==> config.mk <==
export PLATFORM = asap7
export DESIGN_NAME = fetch_stage_queued
export DESIGN_NICKNAME = d
export VERILOG_FILES = /design/src/rtl/fetch_pkg.sv /design/src/rtl/fetch_insn_fifo.sv /design/src/rtl/fetch_stage_queued.sv
export SDC_FILE = /design/constraint.sdc
export NUM_CORES = 1
export LEC_CHECK = 0
export BUFFER_PORTS_ARGS = -buffer_cell BUFx2_ASAP7_75t_R
export CAP_MARGIN = 25
export CORE_UTILIZATION = 46
export CORNER = TC
export DETAILED_ROUTE_END_ITERATION = 7
export HOLD_SLACK_MARGIN = 6.0
export PLACE_DENSITY = 0.75
export RECOVER_POWER = 100
export SYNTH_ARGS = -nofsm -noshare
export SYNTH_HDL_FRONTEND = slang
export SYNTH_SLANG_ARGS = --single-unit
export TNS_END_PERCENT = 5
==> constraint.sdc <==
# times in ps, capacitances in fF
create_clock -name clk -period 520 [get_ports clk]
set_input_delay 104 -clock clk [delete_from_list [all_inputs] [get_ports clk]]
set_output_delay 104 -clock clk [all_outputs]
set_load 1 [all_outputs]
==> src/rtl/fetch_pkg.sv <==
// Shared types for the queued fetch stage: FSM states, the request tag layout
// and default-width views of a fetch request and response.
package fetch_pkg;

    localparam int TAG_WIDTH = 8;

    typedef enum logic [1:0] {
        IDLE  = 2'd0,
        REQ   = 2'd1,
        WAIT  = 2'd2,
        DRAIN = 2'd3
    } fetch_state_t;

    // Tag carried with every request and echoed by memory.
    typedef struct packed {
        logic [6:0] core;
        logic       epoch;
    } fetch_tag_t;

    // Request/response bus views at the default 64-bit address, 32-bit insn.
    typedef struct packed {
        logic [63:0] addr;
        fetch_tag_t  tag;
    } fetch_req_t;

    typedef struct packed {
        logic [31:0] data;
        fetch_tag_t  tag;
    } fetch_resp_t;

    function automatic logic [TAG_WIDTH-1:0] make_tag(input logic [6:0] core, input logic epoch);
        fetch_tag_t t;
        t.core  = core;
        t.epoch = epoch;
        return t;
    endfunction

endpackage

==> src/rtl/fetch_insn_fifo.sv <==
// Instruction queue between fetch and decode. Head is shown combinationally
// from registered storage; flush empties the queue and beats push/pop.
module fetch_insn_fifo
    import fetch_pkg::*;
#(
    parameter int WIDTH = 96,
    parameter int DEPTH = 4,
    localparam int COUNT_W = $clog2(DEPTH) + 1
) (
    input  logic               clk,
    input  logic               reset,
    input  logic               push,
    input  logic               pop,
    input  logic               flush,
    input  logic [WIDTH-1:0]   push_data,
    output logic [WIDTH-1:0]   head_data,
    output logic               head_valid,
    output logic [COUNT_W-1:0] count
);
    localparam int PTR_W = $clog2(DEPTH);

    logic [WIDTH-1:0] slots [DEPTH];
    logic [PTR_W-1:0] wr_ptr;
    logic [PTR_W-1:0] rd_ptr;
    logic             do_pop;
    logic             full;

    assign head_valid = (count != '0);
    assign full       = (count == COUNT_W'(DEPTH));
    assign do_pop     = pop && head_valid;
    assign head_data  = head_valid ? slots[rd_ptr] : '0;

    // Pointer and occupancy tracking; pointers wrap naturally (DEPTH is a power of two).
    always_ff @(posedge clk or posedge reset) begin
        if (reset) begin
            wr_ptr <= '0;
            rd_ptr <= '0;
            count  <= '0;
        end else if (flush) begin
            wr_ptr <= '0;
            rd_ptr <= '0;
            count  <= '0;
        end else begin
            if (push)   wr_ptr <= wr_ptr + 1'b1;
            if (do_pop) rd_ptr <= rd_ptr + 1'b1;
            count <= count + COUNT_W'(push) - COUNT_W'(do_pop);
        end
    end

    // Entry storage; contents need no reset because head is gated by head_valid.
    always_ff @(posedge clk) begin
        if (push && !flush) slots[wr_ptr] <= push_data;
    end

    // The fetch side reserves a slot before issuing, so a push into a full
    // queue without a simultaneous pop means the reservation logic is broken.
    push_into_full: assert property (@(posedge clk) disable iff (reset) !(push && full && !pop && !flush));

endmodule

==> src/rtl/fetch_stage_queued.sv <==
// Queued instruction fetch stage: one outstanding memory request at a time,
// returned instructions buffered for decode, redirects resolved by epoch tags.
// Optional build macro FETCH_STATS_EN adds stat_fetched / stat_wait counters.
// Handshakes: a transfer happens on a rising edge where valid && ready; the
// sender keeps payload stable while valid && !ready. Responses are always accepted.
module fetch_stage_queued
    import fetch_pkg::*;
#(
    parameter int                    CORE_ID    = 0,
    parameter int                    ADDR_WIDTH = 64,
    parameter int                    INSN_WIDTH = 32,
    parameter int                    FIFO_DEPTH = 4,
    parameter logic [ADDR_WIDTH-1:0] RESET_PC   = '0
) (
    input  logic                  clk,
    input  logic                  reset,
    input  logic                  redirect_valid,
    input  logic [ADDR_WIDTH-1:0] redirect_pc,
    output logic                  mem_req_valid,
    input  logic                  mem_req_ready,
    output logic [ADDR_WIDTH-1:0] mem_req_addr,
    output logic [TAG_WIDTH-1:0]  mem_req_tag,
    input  logic                  mem_resp_valid,
    input  logic [TAG_WIDTH-1:0]  mem_resp_tag,
    input  logic [INSN_WIDTH-1:0] mem_resp_data,
    output logic                  dec_valid,
    input  logic                  dec_ready,
    output logic [INSN_WIDTH-1:0] dec_insn,
    output logic [ADDR_WIDTH-1:0] dec_pc,
`ifdef FETCH_STATS_EN
    output logic [31:0]           stat_fetched,
    output logic [31:0]           stat_wait,
`endif
    output fetch_state_t          fsm_state
);
    localparam int                    COUNT_W = $clog2(FIFO_DEPTH) + 1;
    localparam int                    ENTRY_W = INSN_WIDTH + ADDR_WIDTH;
    localparam logic [ADDR_WIDTH-1:0] PC_STEP = ADDR_WIDTH'(INSN_WIDTH / 8);

    fetch_state_t             state;
    logic [ADDR_WIDTH-1:0]    pc;
    logic [ADDR_WIDTH-1:0]    req_pc;
    logic                     epoch;
    logic [TAG_WIDTH-1:0]     cur_tag;
    logic [COUNT_W-1:0]       count;
    logic [ENTRY_W-1:0]       head;
    logic                     req_fire;
    logic                     resp_ours;
    logic                     resp_match;
    logic                     outstanding;
    logic                     push;
    logic                     pop;

    assign cur_tag = make_tag(7'(CORE_ID), epoch);

    // Issue only with a free slot for the response; payload derives from
    // registered pc/epoch so it is stable while stalled on ready.
    assign mem_req_valid = (state == REQ) && (count < COUNT_W'(FIFO_DEPTH));
    assign mem_req_addr  = mem_req_valid ? pc : '0;
    assign mem_req_tag   = mem_req_valid ? cur_tag : '0;
    assign req_fire      = mem_req_valid && mem_req_ready;

    // Any response addressed to this core retires the outstanding request;
    // only one carrying the current epoch is kept.
    assign resp_ours  = mem_resp_valid && (mem_resp_tag[TAG_WIDTH-1:1] == 7'(CORE_ID));
    assign resp_match = mem_resp_valid && (mem_resp_tag == cur_tag);

    // After a redirect, a request is still in flight if one fires now or an
    // earlier one has not been answered this cycle.
    assign outstanding = req_fire || (((state == WAIT) || (state == DRAIN)) && !resp_ours);

    assign push = (state == WAIT) && resp_match && !redirect_valid;
    assign pop  = dec_valid && dec_ready && !redirect_valid;

    fetch_insn_fifo #(
        .WIDTH (ENTRY_W),
        .DEPTH (FIFO_DEPTH)
    ) u_fifo (
        .clk        (clk),
        .reset      (reset),
        .push       (push),
        .pop        (pop),
        .flush      (redirect_valid),
        .push_data  ({mem_resp_data, req_pc}),
        .head_data  (head),
        .head_valid (dec_valid),
        .count      (count)
    );

    assign dec_insn  = head[ENTRY_W-1:ADDR_WIDTH];
    assign dec_pc    = head[ADDR_WIDTH-1:0];
    assign fsm_state = state;

    // Fetch sequencing: redirect overrides everything, else request/response flow.
    always_ff @(posedge clk or posedge reset) begin
        if (reset) begin
            state  <= IDLE;
            pc     <= RESET_PC;
            req_pc <= '0;
            epoch  <= 1'b0;
        end else if (redirect_valid) begin
            pc    <= redirect_pc;
            epoch <= ~epoch;
            state <= outstanding ? DRAIN : REQ;
        end else begin
            case (state)
                IDLE: state <= REQ;
                REQ: begin
                    if (req_fire) begin
                        req_pc <= pc;
                        pc     <= pc + PC_STEP;
                        state  <= WAIT;
                    end
                end
                WAIT: begin
                    if (resp_match) state <= REQ;
                end
                DRAIN: begin
                    if (resp_ours) state <= REQ;
                end
                default: state <= IDLE;
            endcase
        end
    end

`ifdef FETCH_STATS_EN
    // Saturating activity counters; only reset clears them.
    always_ff @(posedge clk or posedge reset) begin
        if (reset) begin
            stat_fetched <= '0;
            stat_wait    <= '0;
        end else begin
            if (push && (stat_fetched != '1))
                stat_fetched <= stat_fetched + 32'd1;
            if (((state == WAIT) || (state == DRAIN)) && (stat_wait != '1))
                stat_wait <= stat_wait + 32'd1;
        end
    end
`endif

endmodule

# --- Yosys cells after proc, flatten, opt, wreduce, memory -nomap -nowiden ---
# Memory sizes are Yosys's and may differ from the RTL's.
# Cells that the tools add are included.
op_classes:
  n_eq_ne: 7
  order_cmp: 1
  reduce_logical: 25
  bitwise: 2
  n_addsub: 5
  n_mux: 19
op_table:
  columns: ["operator", "count"]
  rows:
  - ["2-to-1 mux 64 bit", 4]
  - ["2-to-1 mux 96 bit", 1]
  - ["adder 64 x 3 -> 64 bit (second input constant)", 1]
  - ["2-to-1 mux 2 bit", 9]
  - ["logical AND 1 bit", 11]
  - ["!= test 3 bit (second input constant)", 3]
  - ["== test 8 x 1 -> 1 bit", 1]
  - ["case mux 2 bit (4 select lines)", 1]
  - ["nonzero test 2 bit", 4]
  - ["zero test 7 bit", 1]
  - ["AND reduction 3 bit", 2]
  - ["adder 2 x 1 -> 2 bit (second input constant)", 2]
  - ["== test 2 bit (second input constant)", 2]
  - ["adder 3 x 1 -> 3 bit", 1]
  - ["less-than comparator 3 bit (second input constant)", 1]
  - ["2-to-1 mux 1 bit", 3]
  - ["2-to-1 mux 3 bit", 1]
  - ["nonzero test 3 bit", 1]
  - ["subtractor 3 x 1 -> 3 bit", 1]
  - ["== test 2 x 1 -> 1 bit (second input constant)", 1]
  - ["zero test 1 bit", 2]
  - ["zero test 2 bit", 1]
  - ["logical OR 1 bit", 2]
  - ["inverter 1 bit", 2]
  - ["AND reduction 2 bit", 1]
word_totals:
  register_bits: 138
  memories: 1
  out_inout_bits: 172
  wordCells: 67
  ram_bits: 384
memory_table:
  columns: ["name", "depth", "word_bits", "rd", "rd_clocked_by_memory_dff", "wr", "line", "text"]
  rows:
  - ["u_fifo.slots", 4, 96, 1, 0, 1, "fetch_insn_fifo.sv:22", "logic [WIDTH-1:0] slots [DEPTH];"]

# --- Depth between registers and ports, before layout ---
# Gate-level depths: netlist of the first run.
depth:
  depth_word: 7
  mapped_depth: 10
  mapped_depth_nobuf: 8

# --- Cells and area by module ---
# From an unflattened synthesis of the first run, not the netlist that was laid out.
hier_totals:
  cells_unflattened: 3210
  area_unflattened_um2: 404.041
by_module_without_submodules:
  columns: ["mod", "seq_area_each_um2", "instances", "area_each_um2", "cells_each"]
  rows:
  - ["fetch_insn_fifo", 114.628, 1, 287.518, 2357]
  - ["fetch_stage_queued", 49.659, 1, 116.523, 853]

# --- Least setup slack after synthesis of the first run ---
# Ideal clock, no wire load.
synth_timing:
  path_kind: "input -> register"
  from: "input port mem_resp_tag[5]"
  to: "register u_fifo.count[2]"
  path_buffers: 1
  path_stages: 9
  t_required_ps: 501.2
  arrival_time_ps: 387.3
  setup_ps: 18.8
  path_slack_ps: 113.9
  path_cell_list: "OR4x1 > OR5x1 > OR4x1 > BUFx2 > AO21x1 > FAx1 > XOR2x2 > XNOR2x2 > AND2x2"
synth_between:
  elab_chain_len: 7
synth_rtl:
  columns: ["element", "line", "text"]
  rows:
  - ["from (decl)", "fetch_stage_queued.sv:24", "input logic [TAG_WIDTH-1:0] mem_resp_tag,"]
  - ["== test 8 x 1 -> 1 bit", "fetch_stage_queued.sv:66", "assign resp_match = mem_resp_valid && (mem_resp_tag == cur_tag);"]
  - ["logical AND 1 bit", "fetch_stage_queued.sv:66", null]
  - ["logical AND 1 bit (2 in series)", "fetch_stage_queued.sv:72", "assign push = (state == WAIT) && resp_match && !redirect_valid;"]
  - ["adder 3 x 1 -> 3 bit", "fetch_insn_fifo.sv:46", "count <= count + COUNT_W'(push) - COUNT_W'(do_pop);"]
  - ["subtractor 3 x 1 -> 3 bit", "fetch_insn_fifo.sv:46", null]
  - ["2-to-1 mux 3 bit", "fetch_insn_fifo.sv:39", "end else if (flush) begin"]
  - ["to (signal assigned)", "fetch_insn_fifo.sv:46", null]
  - ["to (decl)", "fetch_insn_fifo.sv:18", "output logic [COUNT_W-1:0] count"]
# No other way between the ends.
# A chain may end at the register's enable or synchronous reset.

# --- Worst setup path in the final report of the first run ---
layout_timing:
  from: "register state[1], in the netlist fsm_state[1]"
  to: "memory u_fifo.slots[3][26]"
layout_between:
  elab_chain_len: 6
layout_rtl:
  columns: ["element", "line", "text"]
  rows:
  - ["from (decl)", "fetch_stage_queued.sv:40", "fetch_state_t state;"]
  - ["from (signal assigned)", "fetch_stage_queued.sv:104", "state <= outstanding ? DRAIN : REQ;"]
  - ["== test 2 bit", "fetch_stage_queued.sv:72", null]
  - ["logical AND 1 bit (2 in series)", "fetch_stage_queued.sv:72", null]
  - ["logical AND 1 bit", "fetch_insn_fifo.sv:52", "if (push && !flush) slots[wr_ptr] <= push_data;"]
  - ["2-to-1 mux 1 bit", "fetch_insn_fifo.sv:52", null]
  - ["2-to-1 mux 1 bit (not written as such)", "fetch_insn_fifo.sv:52", null]
  - ["to (decl)", "fetch_insn_fifo.sv:22", null]
# No other way between the ends.

==> results.yml, run 1 <==
status:
  run_status: "finished, violations left"
  violations: "max-capacitance violations, max-slew violations, negative setup slack"
setup_path:
  path_max_fanout: 160
  crit_type: "reg -> reg"
  required_ps: 602
  cp.arrival_ps: 629
  critPathCaptureType: "register"
  startpoint_type: "register"
power:
  p_leak_nw: 392
  power.total_mw: 3.61
  ir_worst_vdd_uv: 6040
  power_density_nw_per_um2: 8780
timing:
  post-route-min-period_ps: 547
  tightest_slew_ps: 577
  finalHoldViolations: 0
  setup_ws_ps: -27.1
  fin_crit_sh: 1.05
  max_slew_margin: -0.802
  finalSetupTns_ps: -767
  fin_worst_skew_ps: 12.3
  final-max-slew-violation-count: 595
  setup_viol: 51
  fmax_mhz: 1830
layout:
  drive_above_1_share: 0.381
  regArea_um2: 164
  area_delta_synth_final_pct: 9.02
  fillers: 4107
  fin_cells: 3381
  nets: 3207
  antennaDiodeCount: 0
  multi_input_area_um2: 186
routing:
  drt_iter0_markers: 574
  wirelength_um: 8250
  ant_nets: 0
  drc_errors: 0
  wl_per_cell_um: 2.44
  vias: 25500
  drt_pass1_iterations: 4
  viasPerCell: 7.55
synthesis:
  yosysWarnings: 1
  synthTopCellsByArea: "DFFHQNx1, DFFASRHQNx1, NAND2x1"
  netlist_area_um2: 378
  synth_cell_types: 36
  synthCells: 2836
  yosys.area.top_type: "DFFHQNx1"
  synthDominantCellAreaShare: 0.297
  synth_commonest_cells: "DFFHQNx1, NAND2x1, AND2x2"
  synth_ff_type: "DFFHQNx1"
  syn_avg_cell_area_um2: 0.133
  synth_most_common_cell: "DFFHQNx1"
  async_flop_share: 0.264
  ys_ff_latch: 522
  synth-seq-area-share: 0.435
global_routing:
  grt_pass1_vias: 22400
  grt_max_degree: 161
  track_usage: 0.103
  gr-total-overflow: 0
  grt_pass1_wl_um: 12400
clock_network:
  cts_made_buffers: 29
  cts_tree: "done"
  clock-root-buffer: "BUFx8"
  clk_latency_ps: 106
  htree_levels: 1
  cts.sinks: 522
  clkTransAtPathRegs_ps: 22
  cts_max_path_buffers: 3
  cts_setup_buffers: 0
hold_path:
  hp-class: "in -> reg"
die:
  ioPinCount: 282
  core_um2: 811
  die_area_um2: 939
  die_x_um: 30.7
  die_h_um: 30.7
  fp-row-count: 105
  initial_core_util: 0.465
placement:
  io_buffers: 274
  dp_hpwl_um: 5460
  gp_congestion: 0.555
  dp_cells: 3328
flow_run:
  max_cap_violations: 2
## critical path: stages, from the launching register on
cell         delay [ps]
DFFASRHQNx1          81
INVx1                27
AND3x1               39
AND5x1               44
BUFx4               111
OA21x2               76
## power breakdown
group	internal, mW	switching (mW)
Clock	0.473	0.423
Combinational	0.709	0.523
Sequential	1.29	0.200
Total	2.47	1.14
## worst paths after layout
path / slack, ps / cells past startpoint / start / to
max: -27 / 5 / fsm_state[1] / u_fifo.slots[3][26]
max reg2reg: -27 / 5 / fsm_state[1] / u_fifo.slots[3][26]
min reg2reg: 53 / 1 / u_fifo.slots[0][45] / u_fifo.slots[0][45]
min: 19 / 2 / redirect_pc[31] / pc[31]
min in group asynchronous: 49 / 3 / reset / pc[48]
max in group asynchronous: 291 / 3 / reset / u_fifo.rd_ptr[0]
## layout by cell type, fill, tap and decap left out, types with 2 or more instances in the layout
cell / synthesis / final
AND3x1: 11 / 11
OA22x2: 4 / 4
BUFx10: 0 / 5
OR2x2: 18 / 18
DFFASRHQNx1: 138 / 138
OR5x1: 32 / 32
BUFx4f: 0 / 5
AO21x1: 163 / 163
AND5x1: 7 / 7
XOR2x2: 17 / 17
BUFx6f: 1 / 10
XNOR2x2: 10 / 10
AO22x1: 3 / 3
AOI22x1: 4 / 4
TIEHIx1: 1 / 138
OA211x2: 205 / 205
DFFHQNx1: 384 / 384
BUFx16f: 0 / 26
BUFx8: 0 / 3
NOR3x1: 4 / 4
BUFx24: 0 / 2
NAND3x1: 3 / 3
BUFx2: 217 / 296
OR3x1: 48 / 48
OA21x2: 234 / 234
INVx1: 221 / 218
OR4x1: 48 / 49
INVx4: 0 / 2
BUFx3: 20 / 21
NOR2x1: 152 / 152
AO31x2: 18 / 18
INVx3: 0 / 2
OAI21x1: 32 / 32
TIELOx1: 1 / 7
NAND2x1: 343 / 342
AND2x2: 299 / 299
AOI21x1: 185 / 185
INVx5: 0 / 2
AND4x1: 8 / 8
## metrics by stage
| step | hold WS (ps) | area, um2 | setup WS, ps | utilization |
|---|---|---|---|---|
| after floorplan | 52.1 | 384 | 43.2 | - |
| after global placement | 53.3 | 400 | 56.6 | 0.493 |
| after detailed placement | 53.7 | 400 | 55.2 | 0.493 |
| after CTS | 14.3 | 413 | 10.9 | 0.508 |
| after global routing | 17.8 | 412 | -6.75 | 0.507 |
| final | 19.2 | 412 | -27.1 | 0.507 |
## per-layer routing
| metal | global-route usage | routed length, um | up-vias |
|---|---|---|---|
| M7 | 0 | 0 | - |
| M6 | 0 | 0 | 0 |
| M1 | - | - | 9828 |
| M5 | 0.0155 | 187 | 0 |
| M3 | 0.195 | 3810 | 1440 |
| M2 | 0.268 | 3440 | 14000 |
| M4 | 0.0241 | 810 | 208 |
## layout make-up
type,instances,area share
Clock inverter,6,0.00244
Sequential cell,522,0.399
Tie cell,145,0.0154
Inverter,221,0.0237
Timing Repair Buffer,324,0.0607
Tap cell,263,0.0186
Multi-Input combinational cell,1853,0.452
Clock buffer,47,0.0284
## cell families (layout without fill, tap and decap cells)
| family | after synthesis | in the layout | share of synthesized area |
|---|---|---|---|
| other | 2 | 145 | 0.000232 |
| adders and majority gates | 1 | 1 | 0.000541 |
| buffers and inverters | 459 | 598 | 0.0725 |
| and+or+nand+nor | 974 | 974 | 0.232 |
| xor gates and xnor gates | 27 | 27 | 0.0115 |
| DFF | 522 | 522 | 0.435 |
| AOI/OAI and AO/OA | 851 | 851 | 0.248 |
## sequential cells by signal, summed over array words and instances, names as in the netlist
name / count
epoch: 1
fsm_state: 2
pc: 64
req_pc: 64
u_fifo.count: 3
u_fifo.rd_ptr: 2
u_fifo.slots: 384
u_fifo.wr_ptr: 2
## repair_timing
item,CTS,global route
hold buffers,0,0
resized for setup,0,3
setup endpoints to repair,0,34
Power figures use the tool's default switching activity.
==> inputs of run 2 (changes only) <==
RECOVER_POWER = 50   (was 100)
==> run 2 against run 1 <==
  * The run still ends with max-capacitance violations, max-slew violations, negative setup slack unresolved
  * Via count up 0.29%
  * Clock skew about the same
  * Largest cell class unchanged
  * Total power about the same
  * Design area about the same
  * Wire length about the same
  * Flip-flop and latch count unchanged
  * Clock power about the same
  * First-iteration DRC count up 0.52%
  * Largest power group unchanged
  * Hold slack worse by 0.90 ps
  * Maximum frequency up 0.35%
  * Worst setup slack better by 1.9 ps
==> results.yml, run 2 (synthesis gave the netlist of run 1 again) <==
setup_path:
  critPathCaptureType: "register"
  critPathTopFamily: "buffers and inverters"
  crit_chain: "INVx1 > AND3x1 > AND5x1 > BUFx4 > OA21x2"
  required_ps: 602
  critPathBufInv: 2
  cp.arrival_ps: 627
  path_max_fanout: 160
  crit_type: "reg -> reg"
  cpMaxStageDelayCell: "BUFx4"
  startpoint_type: "register"
  cpPeakStageDelay_ps: 114
placement:
  gp_congestion: 0.555
  io_buffers: 274
  dp_hpwl_um: 5460
  dp_slack_ps: 55.2
die:
  die_area_um2: 939
  fp-row-count: 105
  initial_core_util: 0.465
  core_um2: 811
  ioPinCount: 282
  die_x_um: 30.7
  die_h_um: 30.7
timing:
  setup_viol: 33
  final-max-slew-violation-count: 595
  max_slew_margin: -0.768
  fin_worst_skew_ps: 12.3
  tightest_slew_ps: 566
  post-route-min-period_ps: 545
  finalHoldViolations: 0
  setup_ws_ps: -25.2
  fmax_mhz: 1830
  fin_crit_sh: 1.05
layout:
  top_regs: "u_fifo.slots x384, pc x64, req_pc x64"
  fillers: 4103
  multi_input_area_um2: 186
  final_cell_mix: "DFFHQNx1, NAND2x1, AND2x2, BUFx2, OA21x2"
  antennaDiodeCount: 0
  top_register: "u_fifo.slots"
  drive_above_1_share: 0.381
  mostFrequentLayoutCell: "DFFHQNx1"
  final_util: 0.507
  nets: 3207
  area_delta_synth_final_pct: 9.04
  largest_reg_flops: 384
  regArea_um2: 164
clock_network:
  cts_max_path_buffers: 3
  htree_levels: 1
  clkTransAtPathRegs_ps: 22
  clk_latency_ps: 106
  cts_made_buffers: 29
  cts_setup_buffers: 0
  cts.sinks: 522
  clock-root-buffer: "BUFx8"
  cts_tree: "done"
flow_run:
  max_cap_violations: 2
routing:
  wirelength_um: 8260
  drt_iter0_markers: 577
  vias: 25600
  wl_per_cell_um: 2.44
  drt_pass1_iterations: 4
  drc_errors: 0
  ant_nets: 0
  viasPerCell: 7.57
status:
  run_status: "finished, violations left"
  violations: "max-capacitance violations, max-slew violations, negative setup slack"
global_routing:
  grt_max_degree: 161
  grt_pass1_wl_um: 12400
  gr-total-overflow: 0
  grt_pass1_vias: 22400
  track_usage: 0.103
power:
  ir_worst_vdd_uv: 6050
  power_density_nw_per_um2: 8780
  p_leak_nw: 393
hold_path:
  hp-class: "in -> reg"
-- run 2: repair_timing --
item,CTS,global route
resized for setup,0,3
hold buffers,0,0
endpoints found under the setup margin,0,34
-- run 2: worst reg2reg max path: stages, from the launching register on --
cell         delay (ps)
DFFASRHQNx1          81
INVx1                28
AND3x1               39
AND5x1               45
BUFx4               114
OA21x2              221
-- run 2: final cells by class --
class	instances	share of cell area
Multi-Input combinational cell	1853	0.451
Sequential cell	522	0.399
Timing Repair Buffer	324	0.0610
Clock buffer	47	0.0284
Inverter	221	0.0237
Tap cell	263	0.0186
Tie cell	145	0.0154
Clock inverter	6	0.00244
-- run 2: path summary, 6_finish.rpt --
path,cells past startpoint,slack (ps),startpoint,end
worst max-delay path,5,-25,fsm_state[1],u_fifo.slots[3][26]
worst max register to register,5,-25,fsm_state[1],u_fifo.slots[3][26]
worst min-delay path,2,18,redirect_pc[31],pc[31]
max in group asynchronous,3,294,reset,u_fifo.rd_ptr[0]
min in group asynchronous,3,50,reset,pc[48]
worst min register to register,1,53,u_fifo.slots[0][45],u_fifo.slots[0][45]
-- run 2: stage by stage --
stage	setup TNS [ps]	hold slack [ps]	cells	total power [mW]	area (um2)
after floorplan	0	52.1	2979	2.33	384
after global placement	0	53.3	3328	2.75	400
after detailed placement	0	53.7	3328	2.76	400
after CTS	0	14.3	3381	3.62	413
after global routing	-23.6	17.8	3381	3.71	412
final	-542	18.3	3381	3.61	412
-- run 2: metal layers --
layer / vias to the layer above / wire length, um / GRT usage / share of wire
M7: - / 0 / 0 / 0
M6: 0 / 0 / 0 / 0
M5: 0 / 187 / 0.0155 / 0.023
M4: 211 / 820 / 0.0241 / 0.099
M3: 1462 / 3800 / 0.195 / 0.46
M2: 14100 / 3450 / 0.268 / 0.42
M1: 9828 / - / - / -
-- run 2: power breakdown --
| part | internal [mW] | switching [mW] | leakage (nW) |
|---|---|---|---|
| logic | 0.709 | 0.523 | 266 |
| clock network | 0.473 | 0.423 | 18.7 |
| registers | 1.29 | 0.199 | 108 |
| total | 2.47 | 1.15 | 393 |
==> inputs of run 3 (changes only) <==
clock period = 515 ps   (was 520 ps; I/O delays follow)
==> run 3 against run 2 <==
  * The run still ends with max-capacitance violations, max-slew violations, negative setup slack unresolved
  * First-iteration DRC count shrank 6.2%
  * Critical path depth grew 1
  * Global-route usage is essentially flat
  * Worst setup slack gained 1.3 ps
  * Final cell count grew 0.15%
  * Clock power is essentially flat
  * Wire length shrank 0.65%
  * Die area is the same
  * Clock skew shrank 0.50 ps
  * Non-clock buffer count grew 6
  * Combinational power is essentially flat
  * Sequential share of layout area shrank 0.11 points
==> results.yml, run 3 (synthesis gave the netlist of run 1 again) <==
status:
  violations: "max-capacitance violations, max-slew violations, negative setup slack"
  run_status: "finished, violations left"
setup_path:
  crit_chain: "BUFx2 > NAND2x1 > OR2x2 > BUFx10 > NOR2x2 > BUFx2"
  cpMaxStageDelayCell: "DFFASRHQNx1"
  startpoint_type: "register"
  cp.arrival_ps: 436
  cpPeakStageDelay_ps: 68
  critPathCaptureType: "output pin"
  cp_common_cell: "BUFx2"
  r2r-start: "fsm_state[1]"
  required_ps: 412
  timing.rr.end: "u_fifo.slots[0][37]"
  reg2reg_depth: 6
  crit_type: "reg -> out"
  r2r_slack_ps: 33
  path_max_fanout: 63
global_routing:
  track_usage: 0.102
  grt_pass1_vias: 22900
  grt_max_degree: 161
  gr-total-overflow: 0
  grt_pass1_wl_um: 12500
timing:
  max_slew_margin: -1.07
  fin_crit_sh: 1.05
  finalHoldViolations: 0
  fin_worst_skew_ps: 11.8
  setup_viol: 26
  post-route-min-period_ps: 539
  holdWs_ps: 20.9
  final-max-slew-violation-count: 480
  setup_ws_ps: -23.9
  tightest_slew_ps: 663
  fmax_mhz: 1860
routing:
  wl_per_cell_um: 2.42
  wirelength_um: 8210
  vias: 25500
  viasPerCell: 7.53
  drt_pass1_iterations: 4
  ant_nets: 0
  drc_errors: 0
  drt_iter0_markers: 541
power:
  pwr-share-seq: 0.411
  p_sw_frac: 0.320
  clkPwrFrac: 0.246
  power_density_nw_per_um2: 8800
  p_leak_nw: 397
  p_int_mw: 2.47
  pwr-share-comb: 0.343
  switchingPower_mw: 1.16
  ir_worst_vdd_uv: 4650
  power.total_mw: 3.63
die:
  die_x_um: 30.7
  fp-row-count: 105
  core_um2: 811
  ioPinCount: 282
  die_h_um: 30.7
  die_area_um2: 939
  initial_core_util: 0.465
layout:
  top_register: "u_fifo.slots"
  drive_above_1_share: 0.383
  multi_input_area_um2: 186
  final_cell_mix: "DFFHQNx1, NAND2x1, AND2x2, BUFx2, OA21x2"
  fin_cells: 3386
  top_regs: "u_fifo.slots x384, pc x64, req_pc x64"
  antennaDiodeCount: 0
  mostFrequentLayoutCell: "DFFHQNx1"
  fillers: 4165
  area_delta_synth_final_pct: 9.36
  final_util: 0.509
  largest_reg_flops: 384
  regArea_um2: 164
  nets: 3212
clock_network:
  clock-root-buffer: "BUFx8"
  cts_made_buffers: 28
  hold_buffers: 0
  htree_levels: 1
  cts_max_path_buffers: 3
  cts_tree: "done"
  cts.sinks: 522
  clk_latency_ps: 103
  clkTransAtPathRegs_ps: 18
placement:
  dp_hpwl_um: 5480
  dp_cells: 3330
  gp_congestion: 0.560
  dp_slack_ps: 52.5
  io_buffers: 274
flow_run:
  max_cap_violations: 3
hold_path:
  min_to: "pc[1]"
  hp-class: "in -> reg"
  hold_path_depth: 2
  hp-start: "redirect_pc[1]"
==> run 3: worst max-delay path, delay by kind of cell, from the launching register on <==
family / cells / cell delay, ps
AND/OR/NAND/NOR: 3 / 99
flip-flops: 1 / 68
buffers and inverters: 3 / 100
==> run 3: layout make-up <==
| type | instances | share of cell area |
|---|---|---|
| inverter | 221 | 0.0236 |
| multi-input combinational | 1853 | 0.451 |
| timing repair buffer | 330 | 0.0641 |
| clock buffer | 42 | 0.0267 |
| tie | 145 | 0.0154 |
| sequential | 522 | 0.398 |
| clock inverter | 10 | 0.00300 |
| tap | 263 | 0.0186 |
==> run 3: worst max path at each step <==
stage                           from                   to  slack, ps  cells after the start
CTS                 u_fifo.rd_ptr[1]           dec_pc[33]         12                      5
global placement     mem_resp_tag[5]  u_fifo.slots[1][35]         55                      7
floorplan                      reset                epoch         39                      1
detailed placement   mem_resp_tag[5]  u_fifo.slots[1][40]         52                      7
finish               u_fifo.count[2]     mem_req_addr[17]        -24                      6
global route         u_fifo.count[2]     mem_req_addr[17]        -33                      6
==> run 3: per-stage QoR <==
step                setup TNS [ps]  instance area, um2
floorplan                        0                 384
global placement                 0                 401
detailed placement               0                 401
CTS                              0                 413
global route                  -588                 413
finish                        -249                 413
==> run 3: power groups by stage <==
stage / clock, mW / combinational [mW] / sequential (mW)
3_3_place_gp: 0 / 1.25 / 1.53
2_1_floorplan: 0 / 0.885 / 1.47
3_5_place_dp: 0 / 1.26 / 1.53
4_1_cts: 0.898 / 1.26 / 1.49
6_report: 0.893 / 1.25 / 1.49
5_1_grt: 0.931 / 1.31 / 1.50
==> run 3: metal layers <==
| metal | routed length [um] | track usage |
|---|---|---|
| M2 | 3450 | 0.265 |
| M3 | 3710 | 0.193 |
| M4 | 858 | 0.0282 |
| M5 | 195 | 0.0164 |
| M6 | 0 | 0 |
| M7 | 0 | 0 |
==> run 3: timing repair <==
item / 4_1_cts / 5_1_grt
gates resized for setup: 1 / 6
setup endpoints to repair: 47 / 53
setup buffers: 1 / 3
pin swaps: 0 / 1
